[config.mk]
export PLATFORM = ihp-sg13g2
export DESIGN_NAME = inst_fetch_queue_flat
export DESIGN_NICKNAME = d
export VERILOG_FILES = /design/src/rtl/inst_fetch_queue_if.sv /design/src/rtl/inst_fetch_queue.sv /design/src/flat_wrapper.sv
export SDC_FILE = /design/constraint.sdc
export NUM_CORES = 1
export LEC_CHECK = 0
export BUFFER_PORTS_ARGS = -buffer_cell sg13g2_buf_2
export CORE_MARGIN = 24
export CORE_UTILIZATION = 45
export CTS_BUF_LIST = sg13g2_buf_2
export DETAILED_ROUTE_END_ITERATION = 8
export GPL_TIMING_DRIVEN = 0
export MAX_ROUTING_LAYER = Metal4
export PLACE_DENSITY = 0.74
export SYNTH_ARGS = -nofsm -noshare
export SYNTH_HDL_FRONTEND = slang
export SYNTH_SLANG_ARGS = --single-unit
[constraint.sdc]
create_clock -name clk -period 2.66 [get_ports clk]
set_input_delay 0.133 -clock clk [delete_from_list [all_inputs] [get_ports clk]]
set_output_delay 0.133 -clock clk [all_outputs]
set_load 0.05 [all_outputs]
[src/rtl/inst_fetch_queue_if.sv]
// Bus bundle for inst_fetch_queue: byte-read port towards RAM and decoded-instruction port towards the decoder.
// Handshakes: a byte moves when mem_req & mem_ack; a queue entry moves when dq_valid & dq_ready.
interface inst_fetch_queue_if #(
  parameter int ADDR_W = 16,
  parameter int WIDTH  = 16
);
  logic              mem_req;
  logic [ADDR_W-1:0] mem_addr;
  logic              mem_ack;
  logic [7:0]        mem_rdata;
  logic              dq_valid;
  logic              dq_ready;
  logic [15:0]       dq_inst;
  logic [ADDR_W-1:0] dq_pc;
  logic [1:0]        dq_bytes;
  logic [WIDTH-1:0]  dq_rhs;

  modport master (
    output mem_req, mem_addr, dq_valid, dq_inst, dq_pc, dq_bytes, dq_rhs,
    input  mem_ack, mem_rdata, dq_ready
  );

  modport slave (
    input  mem_req, mem_addr, dq_valid, dq_inst, dq_pc, dq_bytes, dq_rhs,
    output mem_ack, mem_rdata, dq_ready
  );
endinterface

[src/rtl/inst_fetch_queue.sv]
// Byte-serial instruction fetch with a QDEPTH-entry pre-decoded instruction FIFO and redirect flush.
// Optional bus-timeout fault (FAULT state, sticky fetch_fault) is built only when IFQ_TIMEOUT_EN is defined.
module inst_fetch_queue #(
  parameter int WIDTH   = 16,
  parameter int ADDR_W  = 16,
  parameter int QDEPTH  = 2,
  parameter int TIMEOUT = 15
) (
  input  logic              clk,
  input  logic              rst,
  input  logic              redirect,
  input  logic [ADDR_W-1:0] redirect_pc,
  inst_fetch_queue_if.master bus,
  output logic              fetch_fault,
  output logic [1:0]        dbg_state
);

  localparam int PW = $clog2(QDEPTH);
  localparam int CW = $clog2(QDEPTH + 1);

  if (QDEPTH < 2 || QDEPTH > 8 || (QDEPTH & (QDEPTH - 1)) != 0 || WIDTH < 12 || TIMEOUT < 1)
  begin : g_param_err
    $error("inst_fetch_queue: unsupported parameter set");
  end

`ifdef IFQ_TIMEOUT_EN
  typedef enum logic [1:0] {F_OP = 2'd0, F_ARG = 2'd1, FAULT = 2'd2} state_t;
  localparam int TCW = $clog2(TIMEOUT + 1);
  localparam logic [TCW-1:0] TO_MAX = TCW'(TIMEOUT);
  logic [TCW-1:0] to_cnt_q, to_cnt_d;
  logic           fault_q, fault_d;
`else
  typedef enum logic [1:0] {F_OP = 2'd0, F_ARG = 2'd1} state_t;
`endif

  typedef struct packed {
    logic [15:0]       inst;
    logic [ADDR_W-1:0] pc;
    logic [1:0]        bytes;
    logic [WIDTH-1:0]  rhs;
  } entry_t;

  state_t            state_q, state_d;
  logic [ADDR_W-1:0] pc_q, pc_d;
  logic [7:0]        op_q, op_d;
  logic [ADDR_W-1:0] op_pc_q, op_pc_d;
  logic [PW-1:0]     rd_q, rd_d, wr_q, wr_d;
  logic [CW-1:0]     count_q, count_d;
  entry_t            ent_q [QDEPTH];
  entry_t            ent_d [QDEPTH];
  logic              mem_req_q, mem_req_d;
  logic [ADDR_W-1:0] mem_addr_q, mem_addr_d;

  logic   xfer, pop, push, has_head;
  entry_t new_ent, head;

  // Operand pre-decode for 2-byte instructions.
  function automatic logic [WIDTH-1:0] calc_rhs(input logic [15:0] inst);
    logic [WIDTH-1:0] r;
    if (inst[15:11] == 5'b11000 || inst[15:11] == 5'b11010)
      r = {{(WIDTH-11){inst[10]}}, inst[10:0]};
    else if (inst[10:8] == 3'b001)
      r = WIDTH'({inst[7:0], 8'h00});
    else
      r = WIDTH'(inst[7:0]);
    return r;
  endfunction

  assign has_head = (count_q != '0);
  assign head     = ent_q[rd_q];
  assign xfer     = mem_req_q & bus.mem_ack;
  assign pop      = has_head & bus.dq_ready;

  always_comb begin
    state_d    = state_q;
    pc_d       = pc_q;
    op_d       = op_q;
    op_pc_d    = op_pc_q;
    rd_d       = rd_q;
    wr_d       = wr_q;
    count_d    = count_q;
    ent_d      = ent_q;
    mem_req_d  = mem_req_q;
    mem_addr_d = mem_addr_q;
    push       = 1'b0;
    new_ent    = '0;
`ifdef IFQ_TIMEOUT_EN
    to_cnt_d   = to_cnt_q;
    fault_d    = fault_q;
`endif
    if (redirect) begin
      // Flush wins over any ack or pop landing in the same cycle.
      state_d = F_OP;
      pc_d    = redirect_pc;
      rd_d    = '0;
      wr_d    = '0;
      count_d = '0;
`ifdef IFQ_TIMEOUT_EN
      to_cnt_d = '0;
      fault_d  = 1'b0;
`endif
    end else begin
      case (state_q)
        F_OP: begin
          if (xfer) begin
            op_d    = bus.mem_rdata;
            op_pc_d = pc_q;
            pc_d    = pc_q + ADDR_W'(1);
            if (bus.mem_rdata[7]) begin
              state_d = F_ARG;
            end else begin
              push          = 1'b1;
              new_ent.inst  = {bus.mem_rdata, 8'h00};
              new_ent.pc    = pc_q;
              new_ent.bytes = 2'd1;
              new_ent.rhs   = '0;
            end
          end
        end
        F_ARG: begin
          if (xfer) begin
            push          = 1'b1;
            new_ent.inst  = {op_q, bus.mem_rdata};
            new_ent.pc    = op_pc_q;
            new_ent.bytes = 2'd2;
            new_ent.rhs   = calc_rhs({op_q, bus.mem_rdata});
            pc_d          = pc_q + ADDR_W'(1);
            state_d       = F_OP;
          end
        end
        default: ;
      endcase
`ifdef IFQ_TIMEOUT_EN
      if (state_q != FAULT) begin
        if (xfer) begin
          to_cnt_d = '0;
        end else if (mem_req_q) begin
          to_cnt_d = to_cnt_q + TCW'(1);
          if (to_cnt_d == TO_MAX) begin
            state_d = FAULT;
            fault_d = 1'b1;
          end
        end
      end
`endif
      if (push) begin
        ent_d[wr_q] = new_ent;
        wr_d        = wr_q + PW'(1);
      end
      if (pop) rd_d = rd_q + PW'(1);
      count_d = count_q + CW'(push) - CW'(pop);
    end
    // The opcode fetch reserves the slot, so the arg fetch never waits for space.
    case (state_d)
      F_OP:    mem_req_d = (count_d < CW'(QDEPTH));
      F_ARG:   mem_req_d = 1'b1;
      default: mem_req_d = 1'b0;
    endcase
    mem_addr_d = pc_d;
  end

  always_ff @(posedge clk or posedge rst) begin
    if (rst) begin
      state_q    <= F_OP;
      pc_q       <= '0;
      op_q       <= '0;
      op_pc_q    <= '0;
      rd_q       <= '0;
      wr_q       <= '0;
      count_q    <= '0;
      mem_req_q  <= 1'b0;
      mem_addr_q <= '0;
      for (int i = 0; i < QDEPTH; i++) ent_q[i] <= '0;
`ifdef IFQ_TIMEOUT_EN
      to_cnt_q   <= '0;
      fault_q    <= 1'b0;
`endif
    end else begin
      state_q    <= state_d;
      pc_q       <= pc_d;
      op_q       <= op_d;
      op_pc_q    <= op_pc_d;
      rd_q       <= rd_d;
      wr_q       <= wr_d;
      count_q    <= count_d;
      mem_req_q  <= mem_req_d;
      mem_addr_q <= mem_addr_d;
      for (int i = 0; i < QDEPTH; i++) ent_q[i] <= ent_d[i];
`ifdef IFQ_TIMEOUT_EN
      to_cnt_q   <= to_cnt_d;
      fault_q    <= fault_d;
`endif
    end
  end

  assign bus.mem_req  = mem_req_q;
  assign bus.mem_addr = mem_addr_q;
  assign bus.dq_valid = has_head;
  assign bus.dq_inst  = has_head ? head.inst  : '0;
  assign bus.dq_pc    = has_head ? head.pc    : '0;
  assign bus.dq_bytes = has_head ? head.bytes : '0;
  assign bus.dq_rhs   = has_head ? head.rhs   : '0;
  assign dbg_state    = state_q;

`ifdef IFQ_TIMEOUT_EN
  assign fetch_fault = fault_q;
`else
  assign fetch_fault = 1'b0;
`endif

endmodule
[src/flat_wrapper.sv]
// flat-port wrapper written by rule: the top's interface ports become plain ports
module inst_fetch_queue_flat 
#(
  parameter int WIDTH   = 16,
  parameter int ADDR_W  = 16,
  parameter int QDEPTH  = 2,
  parameter int TIMEOUT = 15
)
  (clk, rst, redirect, redirect_pc, fetch_fault, dbg_state, bus_mem_req, bus_mem_addr, bus_dq_valid, bus_dq_inst, bus_dq_pc, bus_dq_bytes, bus_dq_rhs, bus_mem_ack, bus_mem_rdata, bus_dq_ready);
  inst_fetch_queue_if #(.ADDR_W(ADDR_W), .WIDTH(WIDTH)) bus_i ();
  input  logic clk;
  input  logic rst;
  input  logic redirect;
  input  logic [ADDR_W-1:0] redirect_pc;
  output logic fetch_fault;
  output logic [1:0] dbg_state;
  output wire logic [$bits(bus_i.mem_req)-1:0] bus_mem_req;
  output wire logic [$bits(bus_i.mem_addr)-1:0] bus_mem_addr;
  output wire logic [$bits(bus_i.dq_valid)-1:0] bus_dq_valid;
  output wire logic [$bits(bus_i.dq_inst)-1:0] bus_dq_inst;
  output wire logic [$bits(bus_i.dq_pc)-1:0] bus_dq_pc;
  output wire logic [$bits(bus_i.dq_bytes)-1:0] bus_dq_bytes;
  output wire logic [$bits(bus_i.dq_rhs)-1:0] bus_dq_rhs;
  input wire logic [$bits(bus_i.mem_ack)-1:0] bus_mem_ack;
  input wire logic [$bits(bus_i.mem_rdata)-1:0] bus_mem_rdata;
  input wire logic [$bits(bus_i.dq_ready)-1:0] bus_dq_ready;
  assign bus_mem_req = bus_i.mem_req;
  assign bus_mem_addr = bus_i.mem_addr;
  assign bus_dq_valid = bus_i.dq_valid;
  assign bus_dq_inst = bus_i.dq_inst;
  assign bus_dq_pc = bus_i.dq_pc;
  assign bus_dq_bytes = bus_i.dq_bytes;
  assign bus_dq_rhs = bus_i.dq_rhs;
  assign bus_i.mem_ack = bus_mem_ack;
  assign bus_i.mem_rdata = bus_mem_rdata;
  assign bus_i.dq_ready = bus_dq_ready;
  inst_fetch_queue #(.WIDTH(WIDTH), .ADDR_W(ADDR_W), .QDEPTH(QDEPTH), .TIMEOUT(TIMEOUT)) u_core (.clk(clk), .rst(rst), .redirect(redirect), .redirect_pc(redirect_pc), .bus(bus_i), .fetch_fault(fetch_fault), .dbg_state(dbg_state));
endmodule
## Word-level counts from Yosys, hierarchy flattened

Index checks and enable logic that the tools add are counted.

| word-level totals | value |
|---|---|
| register bits after elaboration | 147 |
| logic and storage cells | 84 |

| cells by class | value |
|---|---|
| reduce and logical (&&, ||, !) cells | 13 |
| magnitude comparators | 4 |
| mux-type cells | 36 |
| add/sub/neg operators | 5 |
| bitwise gates (word level) | 5 |
| eq/ne operators | 5 |

Operators with widths:

| operator | number |
|---|---|
| 50-bit 2-to-1 mux | 7 |
| 16-bit 2-to-1 mux | 8 |
| 100-bit bitwise mux | 1 |
| 50-bit one-hot mux with 2 select lines | 1 |
| 50-bit demux with 1-bit select | 1 |
| 49-bit 2-to-1 mux | 1 |
| 16-bit by 1-bit adder with 16-bit output, second input constant | 1 |
| 2-bit 2-to-1 mux | 6 |
| 5-bit equality test, second input constant | 2 |
| 2-bit nonzero test | 5 |
| 1-bit 2-to-1 mux | 8 |
| 2-bit by 1-bit equality test with 1-bit output, second input constant | 2 |
| 2-bit greater-or-equal comparator, second input constant | 2 |
| 2-bit logical NOT | 2 |
| 1-bit inverter with 2-bit output | 2 |
| 1-bit one-hot mux with 2 select lines | 2 |
| 2-bit one-hot mux with 2 select lines | 1 |
| 2-bit AND reduction | 2 |
| 3-bit by 1-bit equality test with 1-bit output, second input constant | 1 |
| 3-bit AND reduction | 1 |
| 1-bit adder, second input constant | 2 |
| 2-bit by 1-bit adder with 2-bit output | 1 |
| 1-bit AND | 2 |
| 2-bit by 1-bit less-than comparator with 1-bit output, second input constant | 1 |
| 6 further kinds | 6 |

## Longest topological paths before layout

Gate-level depths: netlist of the first run.

| depth | value |
|---|---|
| word-level depth | 9 |
| depth in mapped cells | 7 |
| mapped depth without buffers | 5 |

## Worst setup path before layout of the first run

OpenSTA, ideal clock, no wires.

| timing path | value |
|---|---|
| path kind | flip-flop to flip-flop |
| start point | register u_core.pc_q[7] |
| end point | register u_core.pc_q[15] |
| cell stages (with the launch flop) | 7 |
| setup time | 0.128 ns |
| required time | 2.532 ns |
| setup slack | 1.332 ns |
| arrival time | 1.199 ns |
| clock period less this slack | 1.328 ns |
| path buffers | 1 |
| path through | dfrbpq_1 buf_16 nand4_1 nor4_2 nand4_1 xor2_1 o21ai_1 |

| between the ends | value |
|---|---|
| word-level cells in the longest chain between the ends | 4 |

RTL lines:

| element | line | RTL |
|---|---|---|
| from (decl) | inst_fetch_queue.sv:44 | `logic [ADDR_W-1:0] pc_q, pc_d;` |
| from (signal assigned) | inst_fetch_queue.sv:180 | `pc_q <= pc_d;` |
| 16-bit by 1-bit adder with 16-bit output | inst_fetch_queue.sv:108, inst_fetch_queue.sv:127 |  |
| 16-bit 2-to-1 mux | inst_fetch_queue.sv:105, inst_fetch_queue.sv:121 |  |
| 16-bit 2-to-1 mux | -- |  |
| 16-bit 2-to-1 mux | inst_fetch_queue.sv:91 | `if (redirect) begin` |

No other way between the ends. The select of a mux whose other input is x is not followed.
A chain may end at the register's enable or synchronous reset.

## Worst setup path after layout of the first run

| timing path | value |
|---|---|
| start point | register u_core.rd_q |
| end point | output port bus_dq_pc[12] |

| between the ends | value |
|---|---|
| word-level cells in the longest chain between the ends | 5 |

RTL lines:

| element | line | RTL |
|---|---|---|
| from (decl) | inst_fetch_queue.sv:47 | `logic [PW-1:0] rd_q, rd_d, wr_q, wr_d;` |
| from (signal assigned) | inst_fetch_queue.sv:183 | `rd_q <= rd_d;` |
| 1-bit inverter with 2-bit output (implied by the code) | inst_fetch_queue.sv:70 | `assign head = ent_q[rd_q];` |
| 50-bit 2-to-1 mux (implied by the code) (3 in series) | inst_fetch_queue.sv:70 |  |
| 16-bit 2-to-1 mux | inst_fetch_queue.sv:200 | `assign bus.dq_pc = has_head ? head.pc : '0;` |
| to (decl) | flat_wrapper.sv:21 | `output wire logic [$bits(bus_i.dq_pc)-1:0] bus_dq_pc;` |

No other way between the ends. The select of a mux whose other input is x is not followed.

==> results of run 1 <==
[synthesized netlist by cell type]
library cell    n  area [µm²]
buf_1          28         203
tielo           1        7.26
mux2_2          1        20.0
a21oi_1       106         962
and3_1          2        25.4
and2_1          7        63.5
nor2b_1         4        36.3
inv_1          20         109
nor3_2          3        49.0
nand2_2         2        21.8
mux2_1         31         562
or2_1           1        9.07
nand3_1         9        81.6
buf_16          1        45.4
nor2b_2         1        12.7
xnor2_1         9         131
nor3_1          5        45.4
nand3b_1        1        12.7
nor2_2          1        10.9
nor4_2          3        65.3
a22oi_1        34         369
buf_4          11         160
buf_2          16         145
nor2_1         61         443
a21o_1          2        25.4
nand4_1         5        54.4
nor4_1          1        10.9
nand2_1       114         827
dfrbpq_1      147        7200
nand2b_1       53         481
o21ai_1        50         454
xor2_1         10         145
buf_8           5         118
[tightest hold or removal path: stages]
cell and delay, ns:
buf_1 0.12, buf_4 0.11, nand2_1 0.03, o21ai_1 0.04
[power by group through the flow]
stage | Sequential [mW] | Clock, mW | Combinational, mW
2_1_floorplan | 3.66 | 0 | 0.464
3_3_place_gp | 3.65 | 0 | 0.658
3_5_place_dp | 3.65 | 0 | 0.706
4_1_cts | 3.61 | 0.923 | 0.737
5_1_grt | 3.63 | 1.03 | 0.806
6_report | 3.61 | 0.929 | 0.741
[path summary, 6_finish.rpt]
path	cells after the start	from	slack [ns]	end
max	7	u_core.rd_q	0.79	bus_dq_pc[12]
min	4	redirect	0.05	u_core.pc_q[15]
min reg2reg	2	u_core.ent_q[11]	0.29	u_core.ent_q[11]
max in group asynchronous	5	rst	1.99	u_core.ent_q[48]
min in group asynchronous	3	rst	0.12	u_core.ent_q[3]
max reg2reg	9	u_core.dbg_state[1]	0.87	u_core.ent_q[58]
[registers in the layout (all words and copies together), names as in the netlist]
| register | flops |
|---|---|
| u_core.count_q | 2 |
| u_core.dbg_state | 2 |
| u_core.op_pc_q | 16 |
| u_core.bus.mem_req | 1 |
| u_core.rd_q | 1 |
| u_core.ent_q | 100 |
| u_core.op_q | 8 |
| u_core.pc_q | 16 |
| u_core.wr_q | 1 |
[metal layers]
| metal | track usage | up-vias |
|---|---|---|
| Metal5 | - | - |
| Metal4 | 0.00111 | 0 |
| Metal3 | 0.142 | 190 |
| Metal2 | 0.207 | 3044 |
| Metal1 | - | 3114 |
[logic make-up (layout without fill, tap and decap cells)]
group / Yosys count / after routing / share of synthesized area
multiplexers: 32 / 32 / 0.0451
XOR/XNOR: 19 / 19 / 0.0214
buffers and inverters: 81 / 337 / 0.0605
AO/OA/AOI/OAI: 192 / 192 / 0.140
AND/OR/NAND/NOR: 273 / 273 / 0.174
flip-flops: 147 / 147 / 0.558
other: 1 / 1 / 0.000562
[what timing repair did]
item | in CTS | in global routing
hold buffers | 25 | 0
setup buffers | 0 | 0
endpoints found under the hold margin | 44 | 0
[area by class of cell]
| cell class | instances | area (µm²) |
|---|---|---|
| clock inverters | 13 | 70.8 |
| repair buffers | 194 | 1810 |
| clock buffers | 49 | 445 |
| inverters | 20 | 111 |
| multi-input cells | 516 | 4920 |
| fillers | 1538 | 12900 |
| tie cells | 1 | 7.26 |
| plain buffers | 61 | 671 |
| flip-flops and latches | 147 | 7200 |
[per-stage QoR]
| step | setup WS [ns] | hold WS [ns] | util |
|---|---|---|---|
| 6_report | 0.788 | 0.0505 | 0.542 |
| 5_1_grt | 0.588 | 0.00134 | 0.542 |
| 4_1_cts | 0.752 | 0.0261 | 0.542 |
| 3_5_place_dp | 0.946 | 0.276 | 0.509 |
| 3_3_place_gp | 0.465 | 0.271 | 0.490 |
| 2_1_floorplan | 1.04 | 0.232 | - |
==> impl_results.md, run 1 <==
- Sequence of cells on the critical path: buf_1, buf_1, buf_1, buf_1, nand2_1, a21oi_1, buf_2
- Root Driver: buf_2
- Area of the mapped netlist: around 13000 µm²
- Initial Utilization: 0.459
- Switch Pwr: 1.14 mW
- Worst-path clk slew: about 0.06 ns
- DRC Markers: 0
- Max-fanout violation count: 1
- Routed wire length: 31.0 mm
- Status: finished, violations left
- Clock skew: ~0.016 ns
- Max_slew headroom: 0.883
- Data arrival time of the worst path: 1.74 ns
- Clock power frac: 0.176
- # H-tree levels: 5
- Nets: slightly above 1000
- Unrepaired setup endpoints after global routing: no
- Hold Fails Final Rpt: 0
- Cts repair resizes: 0
- Max_cap viols: 0
- Tap cell count: 0
- Detailed Routing Iterations Pass 1: 4
- Logic pwr share: 0.140
- Design area: 15200 µm²
- Iter 0 DRT Violations: 413
- Syn avg cell area: 17.3 µm²
- Failing checks: fanout limit
- Final antenna-violating net count: 0
- Crit path kind: flop to output port
- Metal3 Wirelength: 14.5 mm
- DRT Metal2 WL: 15.4 mm
- CP max stage cell: buf_1
- Most common cell after layout, fill and taps aside: buf_2
- Peak VDD IR: 3.44 mV
- Vias in the first global route: 6467
- Routed vias/inst: 6.34
- Synth Register Bits: between 100 and 150
- Number of port buffers: 96
- Die width: 217 µm
- Final Power: 5.28 mW
- WP data required: ~2.5 ns
- P_int: 4.14 mW
- Initial antenna violation count: 0
- Cells after Synth: 745
- Part of the cycle the worst path needs: 0.704
- Total die area: 47200 µm²
- Worst min path class: primary input to flop
- CP endpoint kind: output port
- Metal4 WL: 1.10 mm
- Most frequent CP cell: buf_1
- Worst-Skew Late Latency: about 0.43 ns
- DR top layer: Metal4
- CTS tree: done
- WL/cell: 31.0 µm
- First-pass GRT wire length: between 40 and 50 mm
- Sequential share of the synthesized area: 0.558
- Via Count: 6348
- Final worst path period need: 1.87 ns
- Post-synthesis cell type count: 33
- Max incr delay on CP: 0.23 ns
- Setup TNS: 0 ns
- Type of origin of the critical path: flop
- Count of final max-slew check failures: 0
- Crit path buf inv count: 5
- Synth Net Count: 774
- Sequential power share: 0.684
- Antenna cells: 0
- Largest net degree at the start of global routing: 17
- Pwr/cell area: 347 nW/µm²
- Die Ht: around 220 µm
- Most frequent cells in the layout: buf_2, dfrbpq_1, nand2_1
- Final HPWL DP: 23.6 mm
- Placed Area: 14300 µm²
- Synth warn: 1
- Critical path peak fanout: 8
- Clock buffer depth: 3
- Sw frac: 0.215
- Leak: about 890 nW
- GPL Wtd Cong: 0.664
- Highest Clock Rate: 534 MHz
- Area grow syn2layout: 18.0%
- GR Overflow Total: 0
- IO Count: 100
- Row cnt: 44
- Actual slew at the worst max-slew pin: 0.293 ns
- Final Setup Violations: 0
- CTS buffer count: just under 50
- Core Area: 28100 µm²
- GRT Total Usage: 0.119
- DP Cell Count: 914
- Finished Layout Cells: 1001
- CP delay by family, top: buffers and inverters
- Num Clock Sinks: 147
- Fraction of layout cells with a size suffix above 1: 0.190
No activity file was read; power rests on OpenSTA's default activity.
==> run 2: changes to the inputs <==
- ABC_AREA: default -> 1
- clock period: 2.66 -> 1.6 ns (I/O delays scaled with it)
==> run 2 against run 1 <==
Net effect:
- sequential power rose by 71%
- clock skew rose by 0.0034 ns
- first-iteration DRC count rose by 2.4%
- die area fell by 1.7%
- critical path depth rose by 6
- critical path type is now flop to flop
- count of clock-buffer cells in the layout did not move
- the flow still finishes with violations (fanout limit)
- final cell count rose by 5.2%
- critical endpoint is now u_core.ent_q[84]
==> impl_results.md, run 2 <==
- Part of the cycle the worst path needs: 0.975
- Pwr/cell area: 589 nW/µm² (+70%)
- Final antenna-violating net count: 0 (unchanged)
- Syn avg cell area: 16.3 µm² (-5.8%)
- Biggest register: u_core.ent_q
- Data arrival time of the worst path: 1.88 ns (+0.14 ns)
- Placed Area: 14100 µm² (-1.8%)
- Synth top area share: 0.570 (+0.0123)
- Antenna cells: 0 (unchanged)
- Max_cap viols: 0 (unchanged)
- Metal4 WL: 1.32 mm (+20%)
- Worst-path clk slew: 0.06 ns (about the same)
- WP data required: 1.92 ns (-0.61 ns)
- Hold Fails Final Rpt: 0 (unchanged)
- Type of origin of the critical path: flop
- Finished Layout Cells: 1053 (+5.2%)
- Post-synthesis cell type count: 26 (-21%)
- Peak VDD IR: 9.15 mV (+170%)
- Count of final max-slew check failures: 0 (unchanged)
- Fraction of layout cells with a size suffix above 1: 0.224 (+0.0343)
- Iter 0 DRT Violations: 423 (+2.4%)
- Area of the mapped netlist: 12600 µm² (-2.2%)
- Final Setup Violations: 0 (unchanged)
- Area grow syn2layout: 23.9%
- Cells after Synth: 774 (+3.9%)
- Leak: 817 nW (-8.4%)
- Design area: 15700 µm² (+2.7%)
- Worst min path class: primary input to async pin
- Unrepaired setup endpoints after global routing: yes
- Failing checks: fanout limit
- Synth Net Count: 803 (+3.7%)
- # H-tree levels: 5 (unchanged)
- GR Overflow Total: 0 (unchanged)
- Regs by FF count: u_core.ent_q: 100 flops, u_core.op_pc_q: 16 flops, u_core.pc_q: 16 flops
- Number of fill cells: 1460 (-5.1%)
- Sequential share of the synthesized area: 0.570 (+0.0123)
- Synth Register Bits: 147 (unchanged)
- DP Cell Count: 946 (+3.5%)
- Core Area: 27200 µm² (-3.1%)
- Row cnt: 43 (-2.3%)
- Most frequent cells in the layout: buf_2, dfrbpq_1, o21ai_1
- Synth cell count leaders: dfrbpq_1, o21ai_1, inv_1, nor2_1, a21oi_1
- Critical path peak fanout: 8 (unchanged)
- Worst-Skew Late Latency: 0.43 ns (about the same)
- IO Count: 100 (unchanged)
- Highest Clock Rate: 641 MHz
- Count leader, synth: dfrbpq_1
- Max-fanout violation count: 1 (unchanged)
- Register Area: 7210 µm² (+0.13%)
- GPL Wtd Cong: 0.647 (-2.5%)
- Most common cell after layout, fill and taps aside: buf_2
- Initial antenna violation count: 0 (unchanged)
- Clock buffer depth: 3 (unchanged)
- Num Clock Sinks: 147 (unchanged)
- Number of port buffers: 97 (+1.0%)
- Final core occ: 0.575 (+0.0327)
- Status: finished, violations left
- DRT Metal2 WL: 16.2 mm (+5.6%)
- Routed wire length: 32.7 mm (+5.4%)
- Synth area leaders: dfrbpq_1, o21ai_1, a21oi_1
- Clock skew: 0.0198 ns (+0.00341 ns)
- Tap cell count: 0 (unchanged)
- CTS buffer count: 49 (unchanged)
- Via Count: 6650 (+4.8%)
- Synth warn: 1 (unchanged)
- Dominant cell type by area after synthesis: dfrbpq_1
- Root Driver: buf_2
- Max FFs per register: 100 (unchanged)
- Multi-input gate area: 4540 µm² (-7.7%)
- Crit path kind: flop to flop
- First-pass GRT wire length: 48.7 mm (+5.1%)
- Nets: 1071 (+5.1%)
- Die Ht: 216 µm (-0.84%)
- CP endpoint kind: flop
- Largest net degree at the start of global routing: 17 (unchanged)
- Initial Utilization: 0.464 (+0.00453)
- Vias in the first global route: 6710 (+3.8%)
- WL/cell: 31.0 µm (+0.23%)
- CTS tree: done
- Routed vias/inst: 6.32 (-0.42%)
- Detailed Routing Iterations Pass 1: 4 (unchanged)
- Die width: 216 µm (-0.84%)
- DRC Markers: 0 (unchanged)
- Final HPWL DP: 25.1 mm (+6.2%)
- Final worst path period need: 1.56 ns
- GRT Total Usage: 0.129 (+0.0106)
- Max_slew headroom: 0.853 (-0.0301)
- Total die area: 46500 µm² (-1.7%)
- Main synth FF type: dfrbpq_1
- Actual slew at the worst max-slew pin: 0.368 ns (+0.0756 ns)
- Metal3 Wirelength: 15.1 mm (+4.2%)
run 2: cell types whose count changed in the layout (fill, tap and decap cells not counted), sizes merged, moves of 21 or more:
| cell | previous run | this run |
|---|---|---|
| inv | 33 | 106 |
| o21ai | 50 | 103 |
| nand2b | 53 | 2 |
| nand2 | 116 | 78 |
| nor2 | 62 | 90 |
| a21oi | 106 | 85 |
| a221oi | 0 | 21 |
run 2: cell type report:
class | count | share of cell area
Tie cell | 1 | 0.000464
Inverter | 93 | 0.0330
Clock inverter | 13 | 0.00452
Timing Repair Buffer | 218 | 0.153
Multi-Input combinational cell | 477 | 0.290
Clock buffer | 49 | 0.0284
Sequential cell | 147 | 0.461
Buffer | 55 | 0.0303
run 2: repair_timing:
action,CTS,global route
pin swaps,8,12
setup buffers,10,10
endpoints found under the hold margin,57,0
resized for setup,54,67
setup endpoints to repair,148,126
hold buffers,26,0
run 2: kinds of logic (layout without fill, tap and decap cells):
family / Yosys count / in the layout / share of synthesized area
AND/OR/NAND/NOR: 204 / 204 / 0.127
XOR/XNOR: 5 / 5 / 0.00575
other: 1 / 1 / 0.000575
AO/OA/AOI/OAI: 247 / 247 / 0.192
flip-flops: 147 / 147 / 0.570
multiplexers: 21 / 21 / 0.0302
buffers and inverters: 149 / 428 / 0.0744
run 2: power by group:
part / switching (mW) / internal, mW
sequential: 0.264 / 5.90
clock: 0.928 / 0.627
combinational: 0.948 / 0.557
run 2: routing by layer:
layer	track usage	share of wire	vias up
Metal1	-	-	3272
Metal2	0.224	0.50	3177
Metal3	0.156	0.46	201
Metal4	0.00154	0.040	0
Metal5	-	0	-
run 2: path summary, 6_finish.rpt:
path                                     startpoint                end  slack, ns  cells past startpoint
worst max register to register  u_core.dbg_state[1]   u_core.ent_q[84]       0.04                     13
worst min register to register    u_core.op_pc_q[2]  u_core.op_pc_q[2]       0.30                      2
max in group asynchronous                       rst   u_core.ent_q[94]       0.81                      6
min in group clk                        bus_mem_ack     u_core.pc_q[6]       0.11                      7
worst max-delay path            u_core.dbg_state[1]   u_core.ent_q[84]       0.04                     13
worst min-delay path                            rst   u_core.ent_q[72]       0.07                      3
run 2: metrics by stage:
| step | hold slack, ns | setup WS [ns] | setup TNS [ns] | total power [mW] |
|---|---|---|---|---|
| 3_3_place_gp | 0.250 | -0.546 | -94.84 | 7.46 |
| 2_1_floorplan | 0.183 | -0.0857 | -0.196 | 7.09 |
| 5_1_grt | 0.0456 | -0.0357 | -0.260 | 9.54 |
| 6_report | 0.0735 | 0.0397 | 0 | 9.22 |
| 3_5_place_dp | 0.252 | -0.674 | -44.51 | 7.57 |
| 4_1_cts | 0.0454 | 0.00161 | 0 | 9.09 |
run 2: critical path, cell delays in order (launching register included):
cell and delay (ns):
dfrbpq_2 0.20, inv_1 0.04, nand3_1 0.08, buf_2 0.13, nor3_2 0.13, nor2_2 0.09
nor3_2 0.08, buf_2 0.12, inv_1 0.06, buf_2 0.11, buf_8 0.10, buf_4 0.09
buf_8 0.09, a21o_1 0.12
==> run 3: changes to the inputs <==
- PLACE_DENSITY: 0.74 -> 0.71
- clock period: 1.6 -> 1.5 ns (I/O delays scaled with it)
==> run 3 against run 2 <==
Net effect:
- the run ends with fanout limit, setup timing unresolved
- cell area increased by 8.4%
- die area unchanged
- flip-flop and latch count unchanged
- wire length increased by 7.0%
- critical path type is now flop to output port
==> impl_results.md, run 3 (synthesis results as in run 2) <==
- Status: finished, violations left
- Failing checks: fanout limit, setup timing
- Crit path kind: flop to output port
- # H-tree levels: 5 (unchanged)
- Hold Fails Final Rpt: 0 (unchanged)
- Root Driver: buf_2
- CTS tree: done
- Data arrival time of the worst path: 1.49 ns (-0.39 ns)
- Levels on crit path: 7 (-6)
- Clock buffer depth: 3 (unchanged)
- Worst flop-to-flop path startpoint: u_core.pc_q[0]
- Initial Utilization: 0.464 (unchanged)
- Area grow syn2layout: 34.3%
- Sequence of cells on the critical path: buf_8, inv_8, buf_16, buf_16, buf_16, a221oi_1, buf_4
- Finished Layout Cells: 1092 (+3.7%)
- Unrepaired setup endpoints after global routing: yes
- Nets: 1109 (+3.5%)
- Worst-Skew Late Latency: 0.45 ns (+0.02 ns)
- Antenna cells: 0 (unchanged)
- Busiest grt layer: Metal2
- Regs by FF count: u_core.ent_q: 100 flops, u_core.op_pc_q: 16 flops, u_core.pc_q: 16 flops
- Iter 0 DRT Violations: 507 (+20%)
- CP endpoint kind: output port
- Largest net degree at the start of global routing: 17 (unchanged)
- CP delay by family, top: buffers and inverters
- Final worst path period need: 1.56 ns
- DP Cell Count: 945 (-0.11%)
- DRC Markers: 0 (unchanged)
- Register Area: 7220 µm² (+0.10%)
- Die Ht: 216 µm (unchanged)
- Fraction of layout cells with a size suffix above 1: 0.256 (+0.0323)
- Via Count: 6955 (+4.6%)
- Worst min path class: primary input to flop
- Metal4 Use GR: 0.00616 (+0.00462)
- Part of the cycle the worst path needs: 1.04
- Peak VDD IR: 8.54 mV (-6.6%)
- Type of origin of the critical path: flop
- Critical path peak fanout: 7 (-1)
- Max-fanout violation count: 1 (unchanged)
- Multi-input gate area: 4580 µm² (+0.92%)
- GPL Wtd Cong: 0.655 (+1.2%)
- Core Area: 27200 µm² (unchanged)
- Setup ws final: -0.0650 ns (-0.105 ns)
- CP max stage cell: dfrbpq_2
- Detailed Routing Iterations Pass 1: 5 (+1)
- Actual slew at the worst max-slew pin: 0.353 ns (-0.0159 ns)
- Metal2 Use GR: 0.232 (+0.00867)
- CTS buffer count: 49 (unchanged)
- Tap cell count: 0 (unchanged)
- Most frequent CP cell: buf_16
- Row cnt: 43 (unchanged)
- WP data required: 1.42 ns (-0.50 ns)
- Total die area: 46500 µm² (unchanged)
- Final antenna-violating net count: 0 (unchanged)
- Clock skew: 0.0244 ns (+0.00467 ns)
- Max incr delay on CP: 0.25 ns (+0.05 ns)
- Max FFs per register: 100 (unchanged)
- IO Count: 100 (unchanged)
- WL/cell: 32.0 µm (+3.2%)
- First-pass GRT wire length: 49.8 mm (+2.3%)
- Initial antenna violation count: 0 (unchanged)
- Setup TNS: -0.225 ns (-0.225 ns)
- Metal3 GRT Util: 0.155 (-0.000375)
- Final HPWL DP: 25.1 mm (about the same)
- Routed wire length: 35.0 mm (+7.0%)
- Reg2reg path depth: 11 (-2)
- Crit path buf inv count: 6 (-2)
- Final Setup Violations: 8 (+8)
- Routed vias/inst: 6.37 (+0.85%)
- Leak: 783 nW (-4.1%)
- Hold Crit Depth: 7
- Max_slew headroom: 0.859 (+0.00634)
- Count of final max-slew check failures: 0 (unchanged)
- CP startpoint: u_core.rd_q
- Placed Area: 14100 µm² (+0.12%)
- Worst-path clk slew: 0.07 ns (about the same)
- Highest Clock Rate: 639 MHz
- Max_cap viols: 0 (unchanged)
- Vias in the first global route: 6873 (+2.4%)
- GR Overflow Total: 0 (unchanged)
- Number of fill cells: 1338 (-8.4%)
- Die width: 216 µm (unchanged)
- Beginning of the worst hold path: bus_mem_ack
- Num Clock Sinks: 147 (unchanged)
- GRT Total Usage: 0.133 (+0.00390)
- Biggest register: u_core.ent_q
- Pre-CTS setup slack: -0.543 ns (+0.131 ns)
- Pwr/cell area: 598 nW/µm² (+1.4%)
- Number of port buffers: 97 (unchanged)
- Most frequent cells in the layout: buf_2, dfrbpq_1, o21ai_1
- Design area: 17000 µm² (+8.4%)
- Most common cell after layout, fill and taps aside: buf_2
run 3: worst paths after layout:
check / to / slack [ns]
worst max-delay path: bus_dq_rhs[8] / -0.06
worst min-delay path: u_core.dbg_state[0] / 0.15
worst max register to register: u_core.pc_q[14] / -0.03
worst min register to register: u_core.op_pc_q[11] / 0.30
max in group asynchronous: u_core.ent_q[64] / 0.31
min in group asynchronous: u_core.ent_q[71] / 0.41
run 3: report_power, final:
part	internal (mW)	total [mW]	switching [mW]
sequential	6.29	6.56	0.274
combinational	0.774	1.85	1.08
clock	0.683	1.72	1.04
total	7.75	10.1	2.39
run 3: what timing repair did:
| action | CTS | global route |
|---|---|---|
| endpoints found under the setup margin | 150 | 153 |
| setup buffers | 25 | 38 |
| hold buffers | 26 | 1 |
| pin swaps | 13 | 23 |
| resized for setup | 112 | 139 |
| hold endpoints to repair | 62 | 2 |
run 3: layer usage:
metal	vias to the layer above	share of wire	routed length, µm
Metal5	-	0	0
Metal4	0	0.058	2030
Metal3	287	0.44	15300
Metal2	3317	0.50	17600
Metal1	3351	-	-
run 3: final cells by class:
| cell class | count | share of cell area |
|---|---|---|
| plain buffers | 54 | 0.0454 |
| inverters | 93 | 0.0324 |
| flip-flops and latches | 147 | 0.426 |
| repair buffers | 257 | 0.195 |
| clock inverters | 13 | 0.00417 |
| clock buffers | 50 | 0.0267 |
| tie cells | 1 | 0.000428 |
| multi-input cells | 477 | 0.270 |
run 3: through the flow:
stage,total power [mW],hold slack [ns],util
6_report,10.1,0.151,0.623
2_1_floorplan,7.55,0.178,-
4_1_cts,9.84,0.0269,0.577
5_1_grt,10.5,0.118,0.623
3_3_place_gp,7.96,0.245,0.497
3_5_place_dp,8.08,0.259,0.517
run 3: worst register-to-register path, stage by stage, from the launching register on:
cell	delay [ns]
dfrbpq_2	0.21
nand2_2	0.07
nor3_2	0.11
buf_1	0.10
nand4_1	0.16
nor3_2	0.16
nand4_1	0.21
nor3_2	0.16
inv_1	0.08
nand2_1	0.04
nand3_1	0.07
nand2_1	0.04
